## src/rtl/mem_pkg.sv

```systemverilog
// Shared memory-path definitions: store/load size encodings, the store
// sequencer state enum and the request legality check.
package mem_pkg;

  localparam logic [1:0] SZ_BYTE = 2'b00;
  localparam logic [1:0] SZ_HALF = 2'b01;
  localparam logic [1:0] SZ_WORD = 2'b10;

  typedef enum logic [2:0] {
    IDLE,
    RD,
    MRG,
    WR,
    ERR
  } st_e;

  // Reserved size, or a word/half whose byte offset breaks its natural alignment.
  function automatic logic req_illegal(input logic [1:0] size, input logic [1:0] offset);
    return (size == 2'b11) ||
           ((size == SZ_WORD) && (offset != 2'b00)) ||
           ((size == SZ_HALF) && offset[0]);
  endfunction

endpackage

```

## src/rtl/store_merge_unit_if.sv

```systemverilog
// Bundle of the datapath store request and the data-RAM port of the store path.
interface store_merge_unit_if #(
  parameter int ADDR_W = 10
);

  logic              req;
  logic [1:0]        size;
  logic [31:0]       addr;
  logic [31:0]       wdata;
  logic              ready;
  logic              done;
  logic              err;
  logic [ADDR_W-1:0] mem_addr;
  logic              mem_re;
  logic [31:0]       mem_rdata;
  logic              mem_we;
  logic [31:0]       mem_wdata;
  logic [3:0]        mem_be;

  modport master (
    output req, size, addr, wdata, mem_rdata,
    input  ready, done, err, mem_addr, mem_re, mem_we, mem_wdata, mem_be
  );

  modport slave (
    input  req, size, addr, wdata, mem_rdata,
    output ready, done, err, mem_addr, mem_re, mem_we, mem_wdata, mem_be
  );

endinterface

```

## src/rtl/store_lane_merge.sv

```systemverilog
// Little-endian lane merge: replaces the selected byte/half lanes of the
// word read from RAM with the store data and reports the written lanes.
module store_lane_merge
  import mem_pkg::*;
(
  input  logic [31:0] rdata,
  input  logic [31:0] wdata,
  input  logic [1:0]  size,
  input  logic [1:0]  offset,
  output logic [31:0] merged,
  output logic [3:0]  be
);

  always_comb begin
    merged = rdata;
    be     = 4'b0000;
    case (size)
      SZ_WORD: begin
        merged = wdata;
        be     = 4'b1111;
      end
      SZ_HALF: begin
        if (offset[1]) begin
          merged[31:16] = wdata[15:0];
          be            = 4'b1100;
        end else begin
          merged[15:0] = wdata[15:0];
          be           = 4'b0011;
        end
      end
      SZ_BYTE: begin
        merged[{offset, 3'b000} +: 8] = wdata[7:0];
        be                            = 4'b0001 << offset;
      end
      default: begin
        merged = rdata;
        be     = 4'b0000;
      end
    endcase
  end

endmodule

```

## src/rtl/store_merge_unit.sv

```systemverilog
// Store-side data RAM sequencer: SW writes directly, SH/SB read-modify-write
// so untouched bytes survive; ready low stalls the core while busy.
module store_merge_unit
  import mem_pkg::*;
#(
  parameter int ADDR_W = 10
) (
  input logic               clk,
  input logic               rst_n,
  store_merge_unit_if.slave bus
);

  st_e               state;
  logic [1:0]        size_q;
  logic [1:0]        offset_q;
  logic [15:0]       wdata_q;
  logic              ready_q;
  logic              done_q;
  logic              err_q;
  logic              mem_re_q;
  logic              mem_we_q;
  logic [ADDR_W-1:0] mem_addr_q;
  logic [31:0]       mem_wdata_q;
  logic [3:0]        mem_be_q;
  logic [31:0]       merged;
  logic [3:0]        merged_be;
  logic              unused_addr_bits;

  assign unused_addr_bits = ^bus.addr[31:ADDR_W+2];

  // The merge only ever sees the latched request, never the live bus.
  store_lane_merge u_merge (
    .rdata  (bus.mem_rdata),
    .wdata  ({16'h0000, wdata_q}),
    .size   (size_q),
    .offset (offset_q),
    .merged (merged),
    .be     (merged_be)
  );

  always_ff @(posedge clk or negedge rst_n) begin
    if (!rst_n) begin
      state       <= IDLE;
      size_q      <= SZ_BYTE;
      offset_q    <= 2'b00;
      wdata_q     <= '0;
      ready_q     <= 1'b1;
      done_q      <= 1'b0;
      err_q       <= 1'b0;
      mem_re_q    <= 1'b0;
      mem_we_q    <= 1'b0;
      mem_addr_q  <= '0;
      mem_wdata_q <= '0;
      mem_be_q    <= '0;
    end else begin
      done_q   <= 1'b0;
      err_q    <= 1'b0;
      mem_re_q <= 1'b0;
      mem_we_q <= 1'b0;
      case (state)
        IDLE: begin
          if (bus.req) begin
            ready_q    <= 1'b0;
            mem_addr_q <= bus.addr[ADDR_W+1:2];
            size_q     <= bus.size;
            offset_q   <= bus.addr[1:0];
            wdata_q    <= bus.wdata[15:0];
            if (req_illegal(bus.size, bus.addr[1:0])) begin
              err_q <= 1'b1;
              state <= ERR;
            end else if (bus.size == SZ_WORD) begin
              // Full word needs no read: present the write in the next cycle.
              mem_wdata_q <= bus.wdata;
              mem_be_q    <= 4'b1111;
              mem_we_q    <= 1'b1;
              done_q      <= 1'b1;
              state       <= WR;
            end else begin
              mem_re_q <= 1'b1;
              state    <= RD;
            end
          end
        end
        RD: begin
          state <= MRG;
        end
        MRG: begin
          mem_wdata_q <= merged;
          mem_be_q    <= merged_be;
          mem_we_q    <= 1'b1;
          done_q      <= 1'b1;
          state       <= WR;
        end
        WR: begin
          ready_q <= 1'b1;
          state   <= IDLE;
        end
        ERR: begin
          ready_q <= 1'b1;
          state   <= IDLE;
        end
        default: begin
          ready_q <= 1'b1;
          state   <= IDLE;
        end
      endcase
    end
  end

  assign bus.ready     = ready_q;
  assign bus.done      = done_q;
  assign bus.err       = err_q;
  assign bus.mem_re    = mem_re_q;
  assign bus.mem_we    = mem_we_q;
  assign bus.mem_addr  = mem_addr_q;
  assign bus.mem_wdata = mem_wdata_q;
  assign bus.mem_be    = mem_be_q;

endmodule

```

## src/flat_wrapper.sv

```systemverilog
// flat-port wrapper written by rule: the top's interface ports become plain ports
module store_merge_unit_flat import mem_pkg::*;
#(
  parameter int ADDR_W = 10
)
  (clk, rst_n, bus_req, bus_size, bus_addr, bus_wdata, bus_mem_rdata, bus_ready, bus_done, bus_err, bus_mem_addr, bus_mem_re, bus_mem_we, bus_mem_wdata, bus_mem_be);
  store_merge_unit_if #(.ADDR_W(ADDR_W)) bus_i ();
  input logic clk;
  input logic rst_n;
  input wire logic [$bits(bus_i.req)-1:0] bus_req;
  input wire logic [$bits(bus_i.size)-1:0] bus_size;
  input wire logic [$bits(bus_i.addr)-1:0] bus_addr;
  input wire logic [$bits(bus_i.wdata)-1:0] bus_wdata;
  input wire logic [$bits(bus_i.mem_rdata)-1:0] bus_mem_rdata;
  output wire logic [$bits(bus_i.ready)-1:0] bus_ready;
  output wire logic [$bits(bus_i.done)-1:0] bus_done;
  output wire logic [$bits(bus_i.err)-1:0] bus_err;
  output wire logic [$bits(bus_i.mem_addr)-1:0] bus_mem_addr;
  output wire logic [$bits(bus_i.mem_re)-1:0] bus_mem_re;
  output wire logic [$bits(bus_i.mem_we)-1:0] bus_mem_we;
  output wire logic [$bits(bus_i.mem_wdata)-1:0] bus_mem_wdata;
  output wire logic [$bits(bus_i.mem_be)-1:0] bus_mem_be;
  assign bus_i.req = bus_req;
  assign bus_i.size = bus_size;
  assign bus_i.addr = bus_addr;
  assign bus_i.wdata = bus_wdata;
  assign bus_i.mem_rdata = bus_mem_rdata;
  assign bus_ready = bus_i.ready;
  assign bus_done = bus_i.done;
  assign bus_err = bus_i.err;
  assign bus_mem_addr = bus_i.mem_addr;
  assign bus_mem_re = bus_i.mem_re;
  assign bus_mem_we = bus_i.mem_we;
  assign bus_mem_wdata = bus_i.mem_wdata;
  assign bus_mem_be = bus_i.mem_be;
  store_merge_unit #(.ADDR_W(ADDR_W)) u_core (.clk(clk), .rst_n(rst_n), .bus(bus_i));
endmodule
```

## config.mk

```make
export PLATFORM = asap7
export DESIGN_NAME = store_merge_unit_flat
export DESIGN_NICKNAME = d
export VERILOG_FILES = /design/src/rtl/mem_pkg.sv /design/src/rtl/store_merge_unit_if.sv /design/src/rtl/store_lane_merge.sv /design/src/rtl/store_merge_unit.sv /design/src/flat_wrapper.sv
export SDC_FILE = /design/constraint.sdc
export NUM_CORES = 1
export LEC_CHECK = 0
export BUFFER_PORTS_ARGS = -buffer_cell BUFx2_ASAP7_75t_R
export CAP_MARGIN = 20
export CORE_ASPECT_RATIO = 1.75
export CORE_MARGIN = 1
export CORE_UTILIZATION = 28
export CORNER = BC
export DETAILED_ROUTE_END_ITERATION = 12
export MAX_ROUTING_LAYER = M5
export PLACE_DENSITY_LB_ADDON = 0.3
export REMOVE_ABC_BUFFERS = 1
export SLEW_MARGIN = 10
export SYNTH_ARGS = -nofsm -noshare
export SYNTH_HDL_FRONTEND = slang
export SYNTH_HIERARCHICAL = 1
export SYNTH_MINIMUM_KEEP_SIZE = 0
export SYNTH_SLANG_ARGS = --single-unit
```

## constraint.sdc

```tcl
# times in ps, capacitances in fF
create_clock -name clk -period 179 [get_ports clk]
set_clock_uncertainty 10 [all_clocks]
set_input_delay 8.95 -clock clk [delete_from_list [all_inputs] [get_ports clk]]
set_output_delay 8.95 -clock clk [all_outputs]
set_load 5 [all_outputs]
```

==> results of run 1 <==
## sequential cells by signal (all words and copies together), names as in the netlist
name and cells:
u_core/bus.mem_be 4, u_core/bus.mem_we 1, u_core/size_q 2, u_core/bus.mem_wdata 32, u_core/bus.ready 1, u_core/bus.mem_re 1, u_core/wdata_q 16, u_core/state 3
u_core/bus.mem_addr 10, u_core/bus.err 1, u_core/offset_q 2
## power groups by stage
stage	Sequential, mW	Clock [mW]	Combinational (mW)
finish	1.17	0.470	3.12
global route	1.18	0.494	3.24
CTS	1.17	0.474	3.06
detailed placement	1.19	0	2.92
global placement	1.19	0	2.91
floorplan	1.19	0	2.12
## Yosys cell counts, types with 3 or more instances
cell and count:
AND2x2 34, DFFASRHQNx1 73, NOR2x1 7, AO221x1 7, OR2x2 21, INVx1 79
OR3x4 3, OR3x1 49, AND4x1 3, BUFx3 8, NAND2x1 7, AO32x1 24
AO21x1 54, BUFx2 16, AND3x1 12, BUFx6f 10, OA211x2 43, AO21x2 8
OA21x2 12
## per-stage QoR
stage	hold slack (ps)	power [mW]	cell area (sq um)	setup TNS (ps)
after floorplan	-26.8	3.31	63.8	-4921
after global placement	17.4	4.10	82.5	-599
after detailed placement	16.9	4.10	82.5	-631
after CTS	0.0284	4.70	97.9	-634
after global routing	0.111	4.91	99.2	-750
final	2.21	4.76	99.2	-670
## critical path, delay by kind of cell (launching register included)
kind	cells	cell delay, ps
DFF	1	52
buffers and inverters	1	20
and+or+nand+nor	3	81
AOI/OAI and AO/OA	1	19
## layer usage
metal,part of all wire,GRT usage
M3,0.54,0.199
M5,0.064,0.0398
M2,0.32,0.159
M7,0,-
M4,0.068,0.0221
M6,0,-
## how the worst max path moves through the flow
stage	start	to	depth (start not counted)
3_3_place_gp	u_core/size_q[1]$_DFFE_PN0P_	u_core/bus.mem_wdata[0]$_DFFE_PN0P_	7
3_5_place_dp	u_core/size_q[1]$_DFFE_PN0P_	u_core/bus.mem_wdata[0]$_DFFE_PN0P_	7
4_1_cts	u_core/state[2]$_DFFE_PN0P_	u_core/bus.mem_wdata[17]$_DFFE_PN0P_	5
5_1_grt	u_core/size_q[1]$_DFFE_PN0P_	u_core/bus.mem_wdata[20]$_DFFE_PN0P_	7
2_1_floorplan	u_core/state[1]$_DFFE_PN0P_	u_core/bus.mem_wdata[0]$_DFFE_PN0P_	4
6_report	u_core/state[1]$_DFFE_PN0P_	u_core/bus.mem_wdata[17]$_DFFE_PN0P_	5
## final cells by class
| cell class | instances | area (sq um) | area share |
|---|---|---|---|
| tie | 89 | 3.89 | 0.0393 |
| timing repair buffer | 365 | 28.5 | 0.287 |
| clock buffer | 15 | 1.82 | 0.0184 |
| clock inverter | 1 | 0.0729 | 0.000735 |
| inverter | 80 | 3.57 | 0.0360 |
| multi-input combinational | 296 | 29.4 | 0.296 |
| tap | 146 | 4.26 | 0.0429 |
| sequential | 73 | 27.7 | 0.279 |
## what timing repair did
action,4_1_cts,5_1_grt
cloned,5,3
pin swaps,18,27
setup buffers,3,6
hold buffers,170,7
endpoints found under the hold margin,97,8
resized for setup,10,15
setup endpoints to repair,44,65
## cells by family (layout without fill, tap and decap cells)
family | count (synthesis) | after routing | share of synthesized area
AOI/OAI and AO/OA | 151 | 153 | 0.252
buffers and inverters | 114 | 461 | 0.108
DFF | 73 | 73 | 0.437
other | 2 | 89 | 0.00138
and+or+nand+nor | 141 | 143 | 0.201
==> flow_metrics.env, run 1 <==
export IMPL_status="complete, but fails checks"
export IMPL_failed_checks="setup timing"
export IMPL_slowest_delay_ps=52
export IMPL_drv_slew=0
export IMPL_p_clk_frac=0.099
export IMPL_regToRegSetupSlack_ps=-22
export IMPL_via_per_inst=5.99
export IMPL_nets=1015
export IMPL_die_w_um=13.4
export IMPL_fin_util=0.444
export IMPL_max_slew_margin_rel=0.742
export IMPL_cp_max_fo=8
export IMPL_synth_flop_cell="DFFASRHQNx1"
export IMPL_seq_power_share=0.246
export IMPL_sw_frac_of_total=0.405
export IMPL_h_tree_depth=3
export IMPL_grt_pass1_vias=6255
export IMPL_ys_ff_latch=73
export IMPL_start_kind="flop"
export IMPL_routed_wl_um=2090
export IMPL_cts_tree="built"
export IMPL_p_leak_nw=53.3
export IMPL_most_common_layout_cells="311 x BUFx2, 77 x INVx1, 73 x DFFASRHQNx1, 73 x TIEHIx1, 54 x AO21x1"
export IMPL_arrival_ps=227
export IMPL_r2r_start="u_core/state[1]$_DFFE_PN0P_"
export IMPL_io_pins=152
export IMPL_synthArstFlopShare=1.00
export IMPL_holdPathEnd="u_core/bus.mem_wdata[29]$_DFFE_PN0P_"
export IMPL_rows=73
export IMPL_synth_yosys_warnings=34
export IMPL_final_cells=1065
export IMPL_r2r_end="u_core/bus.mem_wdata[17]$_DFFE_PN0P_"
export IMPL_worstMarginPinSlew_ps=82.5
export IMPL_yosysSeqAreaShare=0.437
export IMPL_worst_slack_ps=-22.3
export IMPL_dr_wl_m4_um=143
export IMPL_fp_coreArea_sq_um=224
export IMPL_diodes=0
export IMPL_grt_overflow=0
export IMPL_cap_violations=0
export IMPL_post_place_ws_ps=-28.3
export IMPL_cts_root_buf="BUFx4"
export IMPL_pwr_share_comb=0.655
export IMPL_finalSetupViolCount=37
export IMPL_syn_avg_cell_area_sq_um=0.132
export IMPL_wl_m2_um=677
export IMPL_fillerInstances=1218
export IMPL_min_period_over_period=1.12
export IMPL_cts_buffer_depth=2
export IMPL_num_vias=6376
export IMPL_r2r_cells=5
export IMPL_track_usage=0.113
export IMPL_cpMaxStageDelayCell="DFFASRHQNx1"
export IMPL_hold_viol_final=0
export IMPL_p_int_mw=2.83
export IMPL_synth_top_area_share=0.437
export IMPL_critPathKind="flop to flop"
export IMPL_start_util=0.283
export IMPL_required_ps=204
export IMPL_synth_area_top_cells="DFFASRHQNx1 44%, OA211x2 7.9%, AO21x1 7.5%"
export IMPL_hp_start="bus_mem_rdata[29]"
export IMPL_yosysUniqueCellTypes=27
export IMPL_hold_path_class="primary input to flop"
export IMPL_worstSetupEndpointType="flop"
export IMPL_gp_congestion=0.629
export IMPL_grt_pass1_wl_um=3150
export IMPL_yosysTopAreaCell="DFFASRHQNx1"
export IMPL_power_density_cell_area_nw_per_um2=48000
export IMPL_wl_per_cell_um=1.97
export IMPL_clkSinkCount=73
export IMPL_dpl_hpwl_um=1440
export IMPL_drt_iter0_drc=199
export IMPL_drive_gt1_frac=0.561
export IMPL_p_switching_mw=1.93
export IMPL_hold_depth=4
export IMPL_drt_antenna_violating_nets=0
export IMPL_dr_pass1_iters=4
export IMPL_wl_m3_um=1140
export IMPL_fin_crit_ps=201
export IMPL_clkLatencyLatePin_ps=49
export IMPL_fmax_mhz=4970
export IMPL_placed_cells=858
export IMPL_grt_max_degree=32
export IMPL_clkTransAtPathRegs_ps=17
export IMPL_syn_inst=481
export IMPL_peakVddDrop_mv=11.8
export IMPL_rsz0062_at_grt="yes"
export IMPL_final_common_cell="BUFx2"
export IMPL_syn2layout_area_growth_pct=56.6
export IMPL_io_buffers=131
export IMPL_path_cells="AND4x1 -> AND4x2 -> BUFx6f -> OR3x1 -> OA211x2"
export IMPL_die_area_sq_um=293
export IMPL_cts_made_buffers=9
export IMPL_netlist_area_sq_um=63.3
export IMPL_drc_errors=0
export IMPL_die_h_um=21.9
Note: power is estimated with default switching activity, not from simulation.
==> run 2, diff against run 1 <==
ABC_AREA = 1   (was unset)
==> flow_metrics.env, run 2 <==
export IMPL_rows=82
export IMPL_peakVddDrop_mv=9.24
export IMPL_dr_pass1_iters=3
export IMPL_io_pins=152
export IMPL_cts_tree="built"
export IMPL_most_common_layout_cells="280 x BUFx2, 172 x NAND2x1, 139 x INVx1, 73 x DFFASRHQNx1, 73 x TIEHIx1"
export IMPL_wl_per_cell_um=1.72
export IMPL_num_vias=6814
export IMPL_drt_iter0_drc=81
export IMPL_critPathKind="flop to flop"
export IMPL_stdcell_area_sq_um=124
export IMPL_syn_avg_cell_area_sq_um=0.116
export IMPL_synth_most_common_cell="NAND2x1"
export IMPL_r2r_cells=11
export IMPL_hold_viol_final=0
export IMPL_worstSetupEndpointType="flop"
export IMPL_hold_depth=7
export IMPL_failed_checks="setup timing"
export IMPL_max_slew_margin_rel=0.810
export IMPL_drv_slew=0
export IMPL_postPlaceCellArea_sq_um=104
export IMPL_hold_path_class="primary input to flop"
export IMPL_r2r_start="u_core/size_q[0]$_DFFE_PN0P_"
export IMPL_cts_root_buf="BUFx8"
export IMPL_yosysTopAreaCell="DFFASRHQNx1"
export IMPL_netlist_area_sq_um=80.2
export IMPL_arrival_ps=228
export IMPL_worstMarginPinSlew_ps=60.7
export IMPL_nets=1238
export IMPL_routed_wl_um=2240
export IMPL_multi_input_area_sq_um=45.4
export IMPL_track_usage=0.104
export IMPL_die_w_um=14.8
export IMPL_fillerInstances=1576
export IMPL_synth_top_area_share=0.345
export IMPL_synth_yosys_warnings=34
export IMPL_fmax_mhz=4760
export IMPL_fin_crit_ps=210
export IMPL_fin_total_pwr_mw=6.30
export IMPL_synth_flop_cell="DFFASRHQNx1"
export IMPL_seqCellArea_sq_um=27.7
export IMPL_power_density_cell_area_nw_per_um2=50700
export IMPL_grt_pass1_vias=6831
export IMPL_ys_ff_latch=73
export IMPL_drive_gt1_frac=0.400
export IMPL_clkTransAtPathRegs_ps=12
export IMPL_worst_slack_ps=-31.2
export IMPL_die_area_sq_um=361
export IMPL_cp_max_fo=8
export IMPL_grt_overflow=0
export IMPL_r2r_end="u_core/bus.mem_wdata[19]$_DFFE_PN0P_"
export IMPL_gp_congestion=0.645
export IMPL_diodes=0
export IMPL_rsz0062_at_grt="yes"
export IMPL_holdPathEnd="u_core/bus.mem_wdata[15]$_DFFE_PN0P_"
export IMPL_finalSetupViolCount=61
export IMPL_clkSinkCount=73
export IMPL_min_period_over_period=1.17
export IMPL_largest_reg_flops=32
export IMPL_h_tree_depth=3
export IMPL_synthArstFlopShare=1.00
export IMPL_status="complete, but fails checks"
export IMPL_grt_pass1_wl_um=3500
export IMPL_yosysUniqueCellTypes=27
export IMPL_die_h_um=24.4
export IMPL_fp_coreArea_sq_um=282
export IMPL_syn2layout_area_growth_pct=54.7
export IMPL_start_kind="flop"
export IMPL_drt_antenna_violating_nets=0
export IMPL_syn_inst=693
export IMPL_via_per_inst=5.22
export IMPL_p_leak_nw=68.7
export IMPL_drc_errors=0
export IMPL_grt_max_degree=36
export IMPL_synthTopCellsByCount="174 x NAND2x1, 143 x INVx1, 81 x NOR2x1, 73 x DFFASRHQNx1, 70 x OAI21x1"
export IMPL_yosysSeqAreaShare=0.345
export IMPL_regToRegSetupSlack_ps=-31
export IMPL_fin_util=0.440
export IMPL_clkLatencyLatePin_ps=42
export IMPL_io_buffers=131
export IMPL_dpl_hpwl_um=1710
export IMPL_hp_start="bus_mem_rdata[15]"
export IMPL_cap_violations=0
export IMPL_required_ps=197
export IMPL_synth_area_top_cells="DFFASRHQNx1 34%, NAND2x1 19%, OAI21x1 10%"
export IMPL_final_common_cell="BUFx2"
export IMPL_start_util=0.284
export IMPL_cts_buffer_depth=2
export IMPL_cts_made_buffers=9
run 2: changes by cell type in the layout (fill, tap and decap cells not counted), sizes merged, moves of 11 or more:
cell and change:
AOI21 +23, NAND2 +170, AO32 -24, OA211 -44, AO21 -13, OR2 -21
AND2 -26, BUF +13, INV +66, NOR2 +73, OAI21 +67, NAND3 +11
OR3 -52
run 2: worst max path at each step:
stage                                   start                                    to  slack (ps)  cells past startpoint
6_report         u_core/size_q[0]$_DFFE_PN0P_  u_core/bus.mem_wdata[19]$_DFFE_PN0P_         -31                     11
5_1_grt          u_core/size_q[0]$_DFFE_PN0P_  u_core/bus.mem_wdata[27]$_DFFE_PN0P_         -39                     12
4_1_cts        u_core/offset_q[1]$_DFFE_PN0P_   u_core/bus.mem_wdata[7]$_DFFE_PN0P_         -32                     11
3_5_place_dp     u_core/size_q[1]$_DFFE_PN0P_  u_core/bus.mem_wdata[18]$_DFFE_PN0P_         -39                      9
3_3_place_gp     u_core/size_q[1]$_DFFE_PN0P_   u_core/bus.mem_wdata[0]$_DFFE_PN0P_         -37                     10
2_1_floorplan     u_core/state[0]$_DFFE_PN0P_   u_core/bus.mem_wdata[0]$_DFFE_PN0P_        -349                      5
run 2: layout make-up:
class,instances,area share
clock buffers,16,0.0223
inverters,147,0.0545
multi-input cells,440,0.366
flip-flops and latches,73,0.223
well taps,164,0.0385
tie cells,89,0.0314
repair buffers,377,0.264
run 2: power breakdown:
group          internal, mW  total (mW)  leakage (nW)  switching, mW
logic                  1.89        4.44          57.9           2.55
registers              1.03        1.23          8.34          0.194
clock network         0.403       0.630          2.45          0.228
total                  3.33        6.30          68.7           2.97
run 2: through the flow:
step	hold slack [ps]	setup TNS, ps	std cells	setup slack (ps)
finish	1.98	-1155	1306	-31.2
CTS	0.0713	-1130	1298	-31.6
global route	2.25	-1566	1306	-38.7
floorplan	-26.8	-13790	747	-349
global placement	10.8	-1168	1116	-36.8
detailed placement	11.6	-1285	1116	-39.4
run 2: critical path, cell delays in order (launching register included):
cell	delay, ps
DFFASRHQNx1	44
INVx1	10
BUFx6f	18
NOR2x2	11
BUFx6f	15
OA21x2	28
OAI21x1	11
NAND2x1	12
NAND2x1	9
OAI21x1	7
NAND2x1	8
NAND2x1	11
run 2: what timing repair did:
action | in CTS | in global routing
endpoints found under the hold margin | 107 | 0
setup endpoints to repair | 60 | 63
pin swaps | 54 | 30
gates cloned | 7 | 2
setup buffers | 12 | 6
resized for setup | 60 | 22
hold buffers | 147 | 0
run 2: cells by family (layout without fill, tap and decap cells):
family,Yosys count,after routing,share of synthesized area
buf+inv,180,540,0.121
compound gates,150,151,0.202
other cells,2,89,0.00109
simple gates,288,289,0.331
flops,73,73,0.345
run 2: routing by layer:
metal | vias up | GRT usage | wire length (um) | part of all wire
M5 | 0 | 0.0348 | 110 | 0.049
M3 | 243 | 0.182 | 1250 | 0.56
M4 | 76 | 0.0205 | 138 | 0.062
M2 | 3624 | 0.147 | 744 | 0.33
M7 | - | - | 0 | 0
M1 | 2871 | - | - | -
M6 | 0 | - | 0 | 0
==> run 3, diff against run 2 <==
CORE_ASPECT_RATIO = 0.75   (was 1.75)
SKIP_CTS_REPAIR_TIMING = 1   (was unset)
==> flow_metrics.env, run 3 (same netlist as run 2, synthesis figures left out) <==
export IMPL_status="complete, but fails checks"
export IMPL_failed_checks="hold timing, setup timing"
export IMPL_dpl_hpwl_um=1590
export IMPL_io_pins=152
export IMPL_die_w_um=21.5
export IMPL_cts_buffer_depth=2
export IMPL_p_leak_nw=66.3
export IMPL_fin_crit_ps=213
export IMPL_finalSetupViolCount=59
export IMPL_crit_top_cell="NAND2x1"
export IMPL_fmax_mhz=4690
export IMPL_gp_congestion=0.616
export IMPL_diodes=0
export IMPL_drt_iter0_drc=72
export IMPL_power_density_cell_area_nw_per_um2=47300
export IMPL_path_cells="INVx1 -> BUFx6f -> INVx6 -> NOR2x2 -> AOI21x1 -> BUFx6f -> NAND2x2 -> OAI21x1 -> NAND2x1 -> OAI21x1 -> NAND2x1 -> NAND2x1"
export IMPL_clkSinkCount=73
export IMPL_peakVddDrop_mv=10.6
export IMPL_stdcell_area_sq_um=122
export IMPL_via_per_inst=5.54
export IMPL_max_slew_margin_rel=0.719
export IMPL_final_common_cell="BUFx2"
export IMPL_worstMarginPinSlew_ps=89.8
export IMPL_slowest_delay_ps=44
export IMPL_cap_violations=0
export IMPL_die_area_sq_um=359
export IMPL_start_kind="flop"
export IMPL_critPathTopFamily="buffers and inverters"
export IMPL_worst_slack_ps=-34.4
export IMPL_rows=53
export IMPL_grt_pass1_wl_um=3010
export IMPL_grtUsagem2=0.178
export IMPL_fp_coreArea_sq_um=279
export IMPL_drt_antenna_violating_nets=0
export IMPL_use_m4=0.0307
export IMPL_hold_path_class="primary input to flop"
export IMPL_busiest_layer="M2"
export IMPL_h_tree_depth=3
export IMPL_hold_viol_final=1
export IMPL_path_buf_inv=4
export IMPL_arrival_ps=240
export IMPL_drv_slew=0
export IMPL_final_cells=1299
export IMPL_clkTransAtPathRegs_ps=19
export IMPL_io_buffers=131
export IMPL_dr_pass1_iters=3
export IMPL_wl_per_cell_um=1.65
export IMPL_start_util=0.288
export IMPL_postPlaceCellArea_sq_um=101
export IMPL_track_usage=0.0887
export IMPL_syn2layout_area_growth_pct=52.2
export IMPL_grt_overflow=0
export IMPL_placed_cells=1055
export IMPL_min_period_over_period=1.19
export IMPL_clkLatencyLatePin_ps=50
export IMPL_worstSetupEndpointType="flop"
export IMPL_cts_made_buffers=9
export IMPL_cts_root_buf="BUFx4"
export IMPL_most_common_layout_cells="343 x BUFx2, 172 x NAND2x1, 140 x INVx1, 77 x NOR2x1"
export IMPL_rsz0062_at_grt="yes"
export IMPL_grt_max_degree=27
export IMPL_cts_tree="built"
export IMPL_grt_pass1_vias=5599
export IMPL_required_ps=205
export IMPL_drc_errors=0
export IMPL_m3_usage=0.107
export IMPL_cp_max_fo=7
export IMPL_critPathKind="flop to flop"
export IMPL_largest_reg_flops=32
export IMPL_cpMaxStageDelayCell="DFFASRHQNx1"
export IMPL_routed_wl_um=2150
export IMPL_fin_total_pwr_mw=5.78
export IMPL_nets=1289
export IMPL_drive_gt1_frac=0.402
export IMPL_die_h_um=16.7
export IMPL_num_vias=7196
export IMPL_hold_ws_ps=-0.959
==> run 3: cell types whose count changed in the layout (fill, tap and decap cells not counted), sizes merged <==
cell / delta
BUF: +46
INV: +5
==> run 3: path summary, 6_finish.rpt <==
kind | from | to | slack [ps] | cells past startpoint
hold / removal | bus_mem_rdata[23] | u_core/bus.mem_wdata[23]$_DFFE_PN0P_ | -1 | 8
hold reg to reg | u_core/bus.mem_be[0]$_DFFE_PN0P_ | u_core/bus.mem_be[0]$_DFFE_PN0P_ | 29 | 1
min in group asynchronous | rst_n | u_core/bus.mem_wdata[20]$_DFFE_PN0P_ | 2 | 5
setup / recovery | u_core/size_q[1]$_DFFE_PN0P_ | u_core/bus.mem_wdata[2]$_DFFE_PN0P_ | -34 | 12
max in group asynchronous | rst_n | u_core/bus.ready$_DFFE_PN1P_ | 92 | 5
setup reg to reg | u_core/size_q[1]$_DFFE_PN0P_ | u_core/bus.mem_wdata[2]$_DFFE_PN0P_ | -34 | 12
==> run 3: final cells by class <==
class | instances | area (sq um)
multi-input combinational | 440 | 43.9
fill | 1548 | 157
clock inverter | 5 | 0.467
timing repair buffer | 428 | 35.3
sequential | 73 | 27.7
tie | 89 | 3.89
tap | 106 | 3.09
clock buffer | 11 | 1.17
inverter | 147 | 6.68
==> run 3: metrics by stage <==
| step | utilization | setup TNS [ps] | hold slack [ps] | worst slack, ps |
|---|---|---|---|---|
| 2_1_floorplan | - | -13790 | -26.8 | -349 |
| 3_3_place_gp | 0.363 | -1126 | 13.7 | -34.7 |
| 3_5_place_dp | 0.363 | -1200 | 13.9 | -38.4 |
| 4_1_cts | 0.369 | -1465 | -43.7 | -44.2 |
| 5_1_grt | 0.438 | -1582 | -0.367 | -41.4 |
| 6_report | 0.438 | -1186 | -0.959 | -34.4 |
==> run 3: routing by layer <==
| layer | part of all wire | routed length [um] | up-vias |
|---|---|---|---|
| M1 | - | - | 2974 |
| M2 | 0.46 | 978 | 3820 |
| M3 | 0.43 | 926 | 331 |
| M4 | 0.082 | 176 | 71 |
| M5 | 0.031 | 67 | 0 |
| M6 | 0 | 0 | 0 |
| M7 | 0 | 0 | - |
==> run 3: power by group <==
| part | switching, mW | internal [mW] |
|---|---|---|
| registers | 0.157 | 1.03 |
| logic | 2.46 | 1.72 |
| clock network | 0.250 | 0.171 |
| total | 2.87 | 2.91 |
==> run 3: worst register-to-register path, delay by kind of cell (launching register included) <==
kind,cells,stage delay (ps)
compound gates,3,39
buf+inv,4,56
flops,1,44
simple gates,5,51
